===== config.mk =====
export PLATFORM = asap7
export DESIGN_NAME = toy_bus_dtcm_tgt_adapter
export DESIGN_NICKNAME = d
export VERILOG_FILES = /design/src/rtl/toy_bus_dtcm_tgt_adapter.sv
export SDC_FILE = /design/constraint.sdc
export NUM_CORES = 1
export LEC_CHECK = 0
export ABC_AREA = 1
export BUFFER_PORTS_ARGS = -buffer_cell BUFx2_ASAP7_75t_R
export CAP_MARGIN = 20
export CORE_MARGIN = 1
export CORE_UTILIZATION = 54
export CORNER = BC
export DETAILED_ROUTE_END_ITERATION = 10
export HOLD_SLACK_MARGIN = 2.0
export PLACE_DENSITY_LB_ADDON = 0.2
export SYNTH_ARGS = -nofsm -noshare
export SYNTH_HDL_FRONTEND = slang
export SYNTH_SLANG_ARGS = --single-unit

===== constraint.sdc =====
# times in ps, capacitances in fF
create_clock -name clk -period 190 [get_ports clk]
set_input_delay 9.5 -clock clk [delete_from_list [all_inputs] [get_ports clk]]
set_output_delay 9.5 -clock clk [all_outputs]
set_load 1 [all_outputs]

===== src/rtl/toy_bus_dtcm_tgt_adapter.sv =====
`default_nettype none
// ============================================================================
// toy_bus_dtcm_tgt_adapter: ToyBus target to 1-cycle SRAM, in-order acks via FIFO
// Revision: 1.0
// ============================================================================
module toy_bus_dtcm_tgt_adapter #(
   parameter int ADDR_W    = 14,
   parameter int ACK_DEPTH = 3
) (
   input  logic              clk,
   input  logic              rst_n,
   input  logic              in_req_vld,
   output logic              in_req_rdy,
   input  logic [31:0]       in_req_addr,
   input  logic [3:0]        in_req_strb,
   input  logic [31:0]       in_req_data,
   input  logic              in_req_opcode,
   input  logic [3:0]        in_req_src_id,
   input  logic [3:0]        in_req_tgt_id,
   output logic              out_ack_vld,
   input  logic              out_ack_rdy,
   output logic              out_ack_opcode,
   output logic [31:0]       out_ack_data,
   output logic [3:0]        out_ack_src_id,
   output logic [3:0]        out_ack_tgt_id,
   output logic              mem_en,
   output logic              mem_wen,
   output logic [ADDR_W-1:0] mem_addr,
   output logic [3:0]        mem_wstrb,
   output logic [31:0]       mem_wdata,
   input  logic [31:0]       mem_rdata
);
   localparam int PTR_W = $clog2(ACK_DEPTH);
   localparam int CNT_W = $clog2(ACK_DEPTH + 1);
   localparam logic [PTR_W-1:0] LAST_PTR = PTR_W'(ACK_DEPTH - 1);
   localparam logic [CNT_W:0]   DEPTH_C  = (CNT_W + 1)'(ACK_DEPTH);

   logic              s1_vld_q, s1_vld_d;
   logic              s1_op_q, s1_op_d;
   logic [3:0]        s1_src_q, s1_src_d;
   logic [3:0]        s1_tgt_q, s1_tgt_d;
   logic [PTR_W-1:0]  wr_ptr_q, wr_ptr_d;
   logic [PTR_W-1:0]  rd_ptr_q, rd_ptr_d;
   logic [CNT_W-1:0]  cnt_q, cnt_d;

   logic              fifo_op_q   [ACK_DEPTH];
   logic [3:0]        fifo_src_q  [ACK_DEPTH];
   logic [3:0]        fifo_tgt_q  [ACK_DEPTH];
   logic [31:0]       fifo_data_q [ACK_DEPTH];

   logic              accept;
   logic              push;
   logic              pop;
   logic [31:0]       push_data;
   logic [CNT_W:0]    credits_used;
   logic              unused_addr_bits;

   assign unused_addr_bits = ^{in_req_addr[31:ADDR_W+2], in_req_addr[1:0]};

   always_comb begin
      // Credits cover both queued acks and the one still in s1, so the
      // unconditional push below can never overflow.
      credits_used = {1'b0, cnt_q} + {{CNT_W{1'b0}}, s1_vld_q};
      in_req_rdy   = rst_n & (credits_used < DEPTH_C);
      accept       = in_req_vld & in_req_rdy;
      push         = s1_vld_q;
      out_ack_vld  = (cnt_q != '0);
      pop          = out_ack_vld & out_ack_rdy;
      push_data    = s1_op_q ? 32'h0 : mem_rdata;

      mem_en    = accept;
      mem_wen   = accept & in_req_opcode;
      mem_addr  = in_req_addr[ADDR_W+1:2];
      mem_wstrb = in_req_strb;
      mem_wdata = in_req_data;

      s1_vld_d = accept;
      s1_op_d  = accept ? in_req_opcode : s1_op_q;
      s1_src_d = accept ? in_req_src_id : s1_src_q;
      s1_tgt_d = accept ? in_req_tgt_id : s1_tgt_q;

      wr_ptr_d = wr_ptr_q;
      if (push) wr_ptr_d = (wr_ptr_q == LAST_PTR) ? '0 : wr_ptr_q + 1'b1;
      rd_ptr_d = rd_ptr_q;
      if (pop)  rd_ptr_d = (rd_ptr_q == LAST_PTR) ? '0 : rd_ptr_q + 1'b1;

      cnt_d = cnt_q;
      case ({push, pop})
         2'b10:   cnt_d = cnt_q + 1'b1;
         2'b01:   cnt_d = cnt_q - 1'b1;
         default: cnt_d = cnt_q;
      endcase

      // Storage is unreset; gating with valid keeps the payload zero when empty.
      out_ack_opcode = out_ack_vld & fifo_op_q[rd_ptr_q];
      out_ack_data   = out_ack_vld ? fifo_data_q[rd_ptr_q] : 32'h0;
      out_ack_src_id = out_ack_vld ? fifo_src_q[rd_ptr_q]  : 4'h0;
      out_ack_tgt_id = out_ack_vld ? fifo_tgt_q[rd_ptr_q]  : 4'h0;
   end

   always_ff @(posedge clk or negedge rst_n) begin
      if (!rst_n) begin
         s1_vld_q <= 1'b0;
         wr_ptr_q <= '0;
         rd_ptr_q <= '0;
         cnt_q    <= '0;
      end else begin
         s1_vld_q <= s1_vld_d;
         wr_ptr_q <= wr_ptr_d;
         rd_ptr_q <= rd_ptr_d;
         cnt_q    <= cnt_d;
      end
   end

   always_ff @(posedge clk) begin
      s1_op_q  <= s1_op_d;
      s1_src_q <= s1_src_d;
      s1_tgt_q <= s1_tgt_d;
      if (push) begin
         fifo_op_q[wr_ptr_q]   <= s1_op_q;
         fifo_src_q[wr_ptr_q]  <= s1_tgt_q;
         fifo_tgt_q[wr_ptr_q]  <= s1_src_q;
         fifo_data_q[wr_ptr_q] <= push_data;
      end
   end
endmodule
`default_nettype wire


-- Word-level counts from Yosys, hierarchy flattened
Memory sizes are Yosys's and may differ from the RTL's.
Cells that the tools add are included.
- bits in writable memories: 123
- flip-flop bits (word level): 16
- output and inout port bits: 95
- input port bits: 113
- logic and storage cells: 37
- memories: 4
- bitwise logic cells: 5
- equal/unequal tests: 4
- mux-type cells: 9
- $add $sub $neg: 5
- $lt $le $gt $ge: 1
- reductions and logical operators: 2
- memory list (memory ; depth ; width ; rd ports ; clocked after memory_dff ; write ports ; line ; source):
    fifo_data_q ; 3 ; 32 ; 1 ; 0 ; 1 ; 49 ; logic [31:0] fifo_data_q [ACK_DEPTH];
    fifo_src_q ; 3 ; 4 ; 1 ; 0 ; 1 ; 47 ; logic [3:0] fifo_src_q [ACK_DEPTH];
    fifo_tgt_q ; 3 ; 4 ; 1 ; 0 ; 1 ; 48 ; logic [3:0] fifo_tgt_q [ACK_DEPTH];
    fifo_op_q ; 3 ; 1 ; 1 ; 0 ; 1 ; 46 ; logic fifo_op_q [ACK_DEPTH];
- operators by type and width (operator ; number):
    $mux W32 ; 2
    $mux W4 ; 2
    $add A2 B1 Y2 const B ; 3
    $eq A2 B2 Y1 const B ; 3
    $and A1 B1 Y1 ; 5
    $mux W2 ; 2
    $pmux W2 S2 ; 1
    $reduce_bool A2 Y1 ; 2
    $add A2 B1 Y3 ; 1
    $lt A3 B2 Y1 const B ; 1
    $eq A2 B1 Y1 const B ; 1
    $mux W1 ; 2
    $sub A2 B1 Y2 const B ; 1

-- Logic depth before layout (Yosys ltp)
Gate-level depths: netlist (run 1).
- depth in word-level cells: 5
- gate-level depth with buffers: 8

-- Worst setup path after synthesis (run 1)
Ideal clock, no wire load.
- kind: register -> register
- start point: register wr_ptr_q[0]
- end point: memory fifo_data_q[1][15]
- arrival: 150.1 ps
- period minus slack after synthesis: 165.1 ps
- required time: 175.0 ps
- path buffers: 3
- setup time: 15.0 ps
- setup slack: 24.9 ps
- cell stages (with the launch flop): 8
- cells stage by stage: DFFASRHQNx1 -> INVx1 -> AND3x4 -> BUFx6f -> INVx4 -> BUFx12f -> BUFx12f -> AO21x2
- RTL lines (item ; line ; source):
    from (decl) ; 42 ; logic [PTR_W-1:0] wr_ptr_q, wr_ptr_d;
    from (signal assigned) ; 109 ; wr_ptr_q <= wr_ptr_d;
    to (decl) ; 49 ;
Straight into the memory's write port.

-- Worst setup path in the final report (run 1)
- start point: register rd_ptr_q[1]
- end point: output port out_ack_data[2]
- longest elaborated chain between the ends: 2
- ends and longest elaborated chain (item ; line ; source):
    from (decl) ; 43 ; logic [PTR_W-1:0] rd_ptr_q, rd_ptr_d;
    from (signal assigned) ; 110 ; rd_ptr_q <= rd_ptr_d;
    $mem_v2 Z3 W32 ; -- ;
    $mux W32 ; 96 ; out_ack_data = out_ack_vld ? fifo_data_q[rd_ptr_q] : 32'h0;
    to (decl) ; 23 ; output logic [31:0] out_ack_data,
No other way between the ends.

==> flow_metrics.tcl, run 1 <==
set metrics [dict create \
    status "finished with violations" \
    violations "setup timing" \
    syn-mean-instance-area_um2 0.119 \
    power_mw 6.39 \
    wirelength_mm 2.05 \
    drtIter0Drc 149 \
    syn_area_um2 101 \
    slew_headroom_pct 78.2 \
    crit_path_end_kind "output pin" \
    rsz0062_at_grt "true" \
    finalClockSkew_ps 9.62 \
    r2r_start "push" \
    setup_tns_ps -1266 \
    fin_crit_ps 224 \
    cts_buffer_depth 2 \
    wl_m3_mm 1.02 \
    synth_cell_type_count 28 \
    synth_area_leaders "DFFHQNx1, AO21x1, NOR2x1" \
    leakage_nw 74.7 \
    ys.flop_type "DFFHQNx1" \
    m4_length_um 214 \
    cts_root_buf "BUFx4" \
    first_pass_iters 4 \
    grt_remaining_overflow 0 \
    crit_type "reg2out" \
    hold_violations 0 \
    crit_fanout 41 \
    grt_pass1_wl_mm 3.29 \
    drtAntennaViolNets 0 \
    wl_per_cell_um 1.79 \
    die_h_um 15.6 \
    synthCells 845 \
    setup_ws_ps -34.0 \
    fmax_mhz 4460 \
    grt_max_degree 46 \
    required_ps 181 \
    drv_cap 0 \
    tritoncts "done" \
    crit_arrival_ps 215 \
    finalMaxSlewViolations 0 \
    via_count 7266 \
    rows 50 \
    start_util_pct 54.7 \
    yosys.area.top_type "DFFHQNx1" \
    gp_congestion 0.542 \
    tightest_slew_ps 69.9 \
    final_core_utilization_pct 66.4 \
    setup_violations 44 \
    synth-seq-cells 139 \
    path_clk_slew_ps 12 \
    start_kind "flop" \
    ys_warn_count 1 \
    reg2reg_to "fifo_data_q[2][12]" \
    diodes 0 \
    port_buffers 89 \
    drc_errors 0 \
    final_nets 1142 \
    hp-class "in2reg" \
    first_global_vias 7378 \
    clock-sinks 139 \
    core_area_um2 184 \
    top_level_ports 208 \
    cts_htree_levels 4 \
    area_delta_synth_final_pct 21.5 \
    fin_crit_sh_pct 118 \
    layout-drive-gt1-share_pct 34.9 \
    cp-endpoint "out_ack_data[2]" \
    vias_per_cell 6.37 \
    synthArstFlopShare_pct 5.04 \
    cts_made_buffers 17 \
    ir_drop_mv 13.1 \
    insertion_delay_ps 67 \
    powerDensity_nw_per_um2 52300 \
    ys_seq_area_share_pct 40.9 \
    die_area_um2 245 \
    grt_usage_pct 10.4 \
    startpoint "rd_ptr_q[1]" \
    synth.top_cell.area_share_pct 38.3 \
    die_w_um 15.6 \
    wl_m2_um 718 \
    r2r_cells 5 \
    hpwlAfterDp_mm 1.31 \
    r2r_slack_ps 5 \
]
==> worst min path at each step <==
stage / slack (ps) / endpoint / start / cells after the start
2_1_floorplan: -7 / cnt_q[0] / rst_n / 0
3_3_place_gp: 15 / push / rst_n / 1
3_5_place_dp: 15 / push / rst_n / 1
4_1_cts: 4 / s1_src_q[1] / in_req_src_id[1] / 7
5_1_grt: 2 / s1_src_q[2] / in_req_src_id[2] / 7
6_report: 3 / s1_src_q[2] / in_req_src_id[2] / 7
==> report_power, final <==
group          switching, mW  leakage (nW)  internal (mW)
registers              0.220          21.7           2.05
clock network          0.435          4.92          0.741
logic                   1.62          48.0           1.32
total                   2.28          74.7           4.11
==> sequential cells by signal, indices dropped and copies added (netlist names) <==
| register | cells |
|---|---|
| wr_ptr_q | 2 |
| fifo_op_q | 3 |
| cnt_q | 2 |
| fifo_tgt_q | 12 |
| fifo_src_q | 12 |
| s1_op_q | 1 |
| rd_ptr_q | 2 |
| s1_tgt_q | 4 |
| fifo_data_q | 96 |
| s1_src_q | 4 |
| push | 1 |
==> critical path: stages (launching register included) <==
cell	delay, ps
DFFASRHQNx1	50
INVx2	14
BUFx10	31
AOI22x1	14
AOI21x1	12
BUFx2	16
==> synthesized netlist by cell type (3+ instances only) <==
library cell / n
NOR2x1: 115
DFFASRHQNx1: 7
BUFx2: 82
AO21x1: 117
AND2x2: 32
BUFx4f: 5
AOI21x1: 53
NAND2x1: 34
INVx1: 154
AOI22x1: 41
BUFx3: 9
OR2x2: 11
AND3x1: 21
BUFx6f: 3
AO21x2: 10
BUFx12f: 3
DFFHQNx1: 132
==> metrics by stage <==
stage,cell area (µm²),cells,setup slack [ps],hold WS (ps)
6_report,122,1141,-34.0,3.37
3_5_place_dp,105,964,8.37,14.5
3_3_place_gp,105,964,10.3,14.5
4_1_cts,121,1130,-27.0,4.25
5_1_grt,122,1141,-40.2,2.13
2_1_floorplan,101,851,24.9,-7.40
==> final cells by class <==
type | count | area [µm²]
Multi-Input combinational cell | 445 | 43.8
Tie cell | 7 | 0.306
Clock inverter | 3 | 0.248
Fill cell | 959 | 61.6
Clock buffer | 28 | 5.10
Tap cell | 100 | 2.92
Inverter | 158 | 7.09
Timing Repair Buffer | 261 | 21.4
Sequential cell | 139 | 41.1
==> kinds of logic after synthesis <==
| logic type | synth area share [%] |
|---|---|
| compound gates | 23.7 |
| xor+xnor | 0.319 |
| buf+inv | 15.5 |
| flops | 40.9 |
| other cells | 0.0435 |
| simple gates | 19.4 |
==> cells in the final DEF, fill, tap and decap left out, types with 21 or more instances in the layout <==
| cell | netlist | final |
|---|---|---|
| AND2x2 | 32 | 32 |
| AND3x1 | 21 | 21 |
| AO21x1 | 117 | 117 |
| AOI21x1 | 53 | 53 |
| AOI22x1 | 41 | 41 |
| BUFx2 | 82 | 199 |
| BUFx3 | 9 | 49 |
| DFFHQNx1 | 132 | 132 |
| INVx1 | 154 | 150 |
| NAND2x1 | 34 | 33 |
| NOR2x1 | 115 | 114 |
==> per-layer routing <==
layer / global-route usage (%) / vias to the layer above / share of wire [%]
M4: 4.25 / 141 / 10
M2: 20.7 / 3802 / 35
M6: 0.207 / 0 / 0.15
M1: - / 2935 / -
M3: 21.9 / 374 / 50
M7: 0 / - / 0
M5: 3.50 / 14 / 4.4
==> repair_timing <==
| action | 4_1_cts | 5_1_grt |
|---|---|---|
| endpoints found under the setup margin | 43 | 48 |
| hold buffers | 125 | 8 |
| pin swaps | 3 | 9 |
| hold endpoints to repair | 116 | 6 |
| resized for setup | 17 | 23 |
| setup buffers | 10 | 5 |
| gates cloned | 0 | 1 |
Note: power is estimated with default switching activity, not from simulation.
==> run 2, diff against run 1 <==
==> constraint.sdc (replaced) <==
# times in ps, capacitances in fF
create_clock -name clk -period 190 [get_ports clk]
set_input_delay 38 -clock clk [delete_from_list [all_inputs] [get_ports clk]]
set_output_delay 38 -clock clk [all_outputs]
set_load 1 [all_outputs]
==> run 2 against run 1 <==
Against the previous run: hold slack gained 1.6 ps; largest power group unchanged; the flow still finishes with violations (setup timing); wire length shrank 4.4%; non-clock buffer count down 97; register-to-register slack lost 2 ps.
==> flow_metrics.tcl, run 2 (synthesis gave the netlist of run 1 again) <==
set metrics [dict create \
    die_h_um 15.6 \
    grt_pass1_wl_mm 3.13 \
    first_pass_iters 3 \
    crit_arrival_ps 213 \
    drc_errors 0 \
    cp_cell_sequence "INVx2 -> NOR2x2 -> BUFx3 -> AOI22x1 -> AOI21x1 -> BUFx2" \
    final_nets 1045 \
    fin_crit_sh_pct 132 \
    finalClockSkew_ps 3.73 \
    required_ps 152 \
    violations "setup timing" \
    hold_violations 0 \
    largest_register "fifo_data_q" \
    setup_ws_ps -60.6 \
    wl_m2_um 711 \
    wl_per_cell_um 1.87 \
    wl_m3_um 935 \
    core_area_um2 184 \
    final_core_utilization_pct 63.2 \
    area_delta_synth_final_pct 15.6 \
    insertion_delay_ps 62 \
    diodes 0 \
    setup_violations 45 \
    port_buffers 89 \
    cts_root_buf "BUFx4" \
    drv_cap 0 \
    via_count 6776 \
    status "finished with violations" \
    critPathTopFamily "buffers and inverters" \
    n_fill_cell 969 \
    cts_htree_levels 4 \
    critPathMaxStageDelay_ps 51 \
    drtAntennaViolNets 0 \
    cts_made_buffers 17 \
    powerDensity_nw_per_um2 56500 \
    critPathSlowestCell "DFFASRHQNx1" \
    gp_congestion 0.558 \
    drtIter0Drc 123 \
    cts_buffer_depth 2 \
    slew_headroom_pct 72.1 \
    tritoncts "done" \
    crit_fanout 6 \
    largest_register_ffs 96 \
    setup_tns_ps -2468 \
    crit_type "reg2out" \
    start_kind "flop" \
    die_w_um 15.6 \
    m4_length_um 218 \
    largest_registers "fifo_data_q (96), fifo_src_q (12), fifo_tgt_q (12)" \
    fmax_mhz 3990 \
    finalMaxSlewViolations 0 \
    fin_crit_ps 251 \
    layout_commonest_cell "INVx1" \
    hp-class "in2reg" \
    die_area_um2 245 \
    crit_path_end_kind "output pin" \
    path_clk_slew_ps 12 \
    grt_usage_pct 9.93 \
    rsz0062_at_grt "true" \
    clock-sinks 139 \
    top_layer "M6" \
    worstPathBufferInverterCount 3 \
    layout_common_cells "INVx1, DFFHQNx1, AO21x1, NOR2x1, BUFx2" \
    grt_max_degree 47 \
    grt_remaining_overflow 0 \
    rows 50 \
    vias_per_cell 6.48 \
    leakage_nw 71.1 \
    hpwlAfterDp_mm 1.32 \
    layout-drive-gt1-share_pct 28.3 \
    wirelength_mm 1.95 \
    tightest_slew_ps 89.2 \
    ir_drop_mv 12.5 \
    holdWs_ps 4.96 \
    top_level_ports 208 \
    first_global_vias 6768 \
    start_util_pct 54.7 \
]
-- run 2: cell types whose count changed in the layout (fill, tap and decap cells not counted), moves of 2 or more --
cell	before	now
BUFx6f	7	12
INVx3	2	4
BUFx2	199	93
BUFx24	0	5
BUFx3	49	54
INVx5	1	3
BUFx10	20	16
BUFx12	5	2
-- run 2: path summary, 6_finish.rpt --
path,cells after the start,end,from,slack (ps)
max reg2reg,5,fifo_data_q[2][26],push,3
min,3,cnt_q[1],out_ack_rdy,5
min in group asynchronous,4,push,rst_n,8
max,6,out_ack_data[6],rd_ptr_q[1],-61
min reg2reg,1,s1_src_q[1],s1_src_q[1],45
max in group asynchronous,4,rd_ptr_q[0],rst_n,164
-- run 2: cell type report --
type / count / area, µm² / area share [%]
timing repair buffer: 164 / 14.4 / 12.4
sequential: 139 / 41.1 / 35.4
multi-input combinational: 445 / 43.8 / 37.7
inverter: 158 / 7.09 / 6.10
tie: 7 / 0.306 / 0.264
clock buffer: 24 / 5.70 / 4.91
clock inverter: 8 / 0.714 / 0.615
tap: 100 / 2.92 / 2.51
-- run 2: per-stage QoR --
stage                     cells  instance area [µm²]  worst slack (ps)  power, mW
after floorplan             851                  101              5.06       4.51
after global placement      968                  105              2.86       5.02
after detailed placement    968                  105              1.19       5.06
after CTS                  1038                  115             -60.9       6.55
after global routing       1045                  116             -68.0       6.77
final                      1045                  116             -60.6       6.56
-- run 2: tightest hold or removal path, stage by stage --
cell	delay (ps)
BUFx2	13
OA31x2	19
NOR2x1	8
-- run 2: power breakdown --
group	internal, mW	switching [mW]	leakage [nW]	total (mW)
logic	1.31	1.61	43.3	2.92
clock network	0.886	0.485	6.12	1.37
registers	2.05	0.221	21.7	2.27
-- run 2: metal layers --
metal  track usage [%]  vias up
M7                   0        -
M6               0.207        0
M5                3.35       14
M4                4.01      132
M3                19.7      350
M2                21.4     3538
M1                   -     2742
-- run 2: what timing repair did --
action | 4_1_cts | 5_1_grt
gates resized for setup | 33 | 11
setup buffers | 8 | 3
endpoints found under the hold margin | 24 | 4
hold buffers | 31 | 4
endpoints found under the setup margin | 44 | 45
cloned | 0 | 0
pin swaps | 3 | 3
==> run 3, diff against run 2 <==
==> constraint.sdc (replaced) <==
# times in ps, capacitances in fF
create_clock -name clk -period 240 [get_ports clk]
set_input_delay 48 -clock clk [delete_from_list [all_inputs] [get_ports clk]]
set_output_delay 48 -clock clk [all_outputs]
set_load 1 [all_outputs]
==> run 3 against run 2 <==
Against the previous run: the run still ends with setup timing unresolved; global-route usage up 0.15 points; wire length is 1.9% higher; non-clock buffer count fell by 21; sequential cell count unchanged; core utilization down 0.16 points; sequential share of layout area is 0.089 points higher; critical path depth is 1 higher; clock-buffer cell count rose by 4; clock skew is 3.3 ps higher; largest cell class unchanged.
==> flow_metrics.tcl, run 3 (synthesis gave the netlist of run 1 again) <==
set metrics [dict create \
    status "finished with violations" \
    violations "setup timing" \
    layout-drive-gt1-share_pct 26.6 \
    n_fill_cell 964 \
    die_h_um 15.6 \
    dp_cells 960 \
    grt_remaining_overflow 0 \
    drc_errors 0 \
    r2r_start "push" \
    slew_headroom_pct 72.1 \
    grt_max_degree 43 \
    tightest_slew_ps 89.3 \
    final_nets 1024 \
    fmax_mhz 3770 \
    rows 50 \
    cts_made_buffers 17 \
    place_area_um2 104 \
    layout_common_cells "INVx1, DFFHQNx1, AO21x1, NOR2x1, BUFx3" \
    largest_registers "fifo_data_q (96), fifo_src_q (12), fifo_tgt_q (12)" \
    path_clk_slew_ps 13 \
    leakage_nw 71.2 \
    hp-class "in2reg" \
    rsz0062_at_grt "true" \
    ir_drop_mv 12.8 \
    largest_register "fifo_data_q" \
    critPathMaxStageDelay_ps 46 \
    r2r_slack_ps 52 \
    cts_buffer_depth 2 \
    seqCellArea_um2 41.1 \
    diodes 0 \
    grt_pass1_wl_mm 3.15 \
    multiInputGateArea_um2 43.9 \
    port_buffers 89 \
    critPathTopFamily "buffers and inverters" \
    path_common_cell "BUFx3" \
    layout_commonest_cell "INVx1" \
    vias_per_cell 6.67 \
    insertion_delay_ps 65 \
    wirelength_mm 1.99 \
    worstPathBufferInverterCount 4 \
    start_util_pct 54.7 \
    drv_cap 0 \
    die_area_um2 245 \
    clock-sinks 139 \
    gp_congestion 0.554 \
    fin_crit_sh_pct 111 \
    largest_register_ffs 96 \
    path_depth 7 \
    cts_htree_levels 4 \
    powerDensity_nw_per_um2 46800 \
    core_area_um2 184 \
    wl_per_cell_um 1.95 \
    crit_type "reg2out" \
    final_cells 1024 \
    cts_root_buf "BUFx4" \
    via_count 6827 \
    finalMaxSlewViolations 0 \
    reg2reg_to "fifo_data_q[0][5]" \
    setup_violations 41 \
    die_w_um 15.6 \
    fin_crit_ps 265 \
    top_level_ports 208 \
    finalClockSkew_ps 7.01 \
    cp_cell_sequence "BUFx3 -> NAND2x2 -> INVx5 -> BUFx12f -> AOI22x1 -> AOI21x1 -> BUFx3" \
    grt_usage_pct 10.1 \
    drtAntennaViolNets 0 \
    start_kind "flop" \
    crit_arrival_ps 217 \
    area_delta_synth_final_pct 15.3 \
    crit_path_end_kind "output pin" \
    holdWs_ps 7.51 \
    drtIter0Drc 123 \
    first_pass_iters 4 \
    cp-endpoint "out_ack_data[5]" \
    pre_cts_slack_ps 24.4 \
    holdPathStages 3 \
    crit_fanout 8 \
    r2r_cells 6 \
    setup_tns_ps -874 \
    first_global_vias 6637 \
    setup_ws_ps -25.2 \
    critPathSlowestCell "DFFASRHQNx1" \
    required_ps 192 \
    startpoint "rd_ptr_q[1]" \
    hold_violations 0 \
    post-route-cell-area_um2 116 \
    tritoncts "done" \
    hpwlAfterDp_mm 1.29 \
]
-- run 3: cell types whose count changed in the layout (fill, tap and decap cells not counted), moves of 2 or more --
cell	previous run	this run
BUFx2	93	62
BUFx24	5	7
INVx2	6	3
INVx3	4	1
BUFx3	54	64
-- run 3: cell type report --
cell class                      instances  area share (%)
Sequential cell                       139            35.5
Multi-Input combinational cell        445            37.9
Timing Repair Buffer                  143            11.1
Clock buffer                           28            6.15
Tap cell                              100            2.52
Clock inverter                          4           0.352
Inverter                              158            6.17
Tie cell                                7           0.264
-- run 3: how the worst min path moves through the flow --
stage                  startpoint            endpoint
detailed placement    s1_tgt_q[1]         s1_tgt_q[1]
global placement      s1_tgt_q[3]         s1_tgt_q[3]
global route        mem_rdata[28]  fifo_data_q[1][28]
floorplan                   rst_n            cnt_q[0]
finish              mem_rdata[28]  fifo_data_q[1][28]
CTS                         rst_n                push
-- run 3: repair_timing --
| action | in CTS | in global routing |
|---|---|---|
| setup buffers | 11 | 3 |
| pin swaps | 20 | 17 |
| setup endpoints to repair | 43 | 43 |
| endpoints found under the hold margin | 17 | 4 |
| resized for setup | 53 | 19 |
| hold buffers | 12 | 1 |
| cloned | 6 | 0 |
-- run 3: report_power, final --
| part | total, mW | leakage [nW] | switching (mW) | internal [mW] |
|---|---|---|---|---|
| sequential | 1.80 | 21.7 | 0.176 | 1.62 |
| clock | 1.25 | 7.36 | 0.385 | 0.869 |
| combinational | 2.37 | 42.2 | 1.30 | 1.07 |
-- run 3: per-stage QoR --
| stage | power (mW) | util [%] |
|---|---|---|
| 2_1_floorplan | 3.57 | - |
| 3_3_place_gp | 3.91 | 56.7 |
| 3_5_place_dp | 3.95 | 56.7 |
| 4_1_cts | 5.40 | 62.8 |
| 5_1_grt | 5.59 | 63.1 |
| 6_report | 5.42 | 63.1 |
-- run 3: routing by layer --
layer	share of wire, %	routed length, µm	GRT usage, %	vias to the layer above
M1	-	-	-	2700
M2	36	714	21.4	3594
M3	48	964	20.2	375
M4	11	214	3.90	144
M5	4.8	95	3.58	14
M6	0.15	3	0.207	0
M7	0	0	0	-
-- run 3: tightest hold or removal path: stages --
cell and delay (ps):
BUFx2 10, AND2x2 13, AO21x1 13
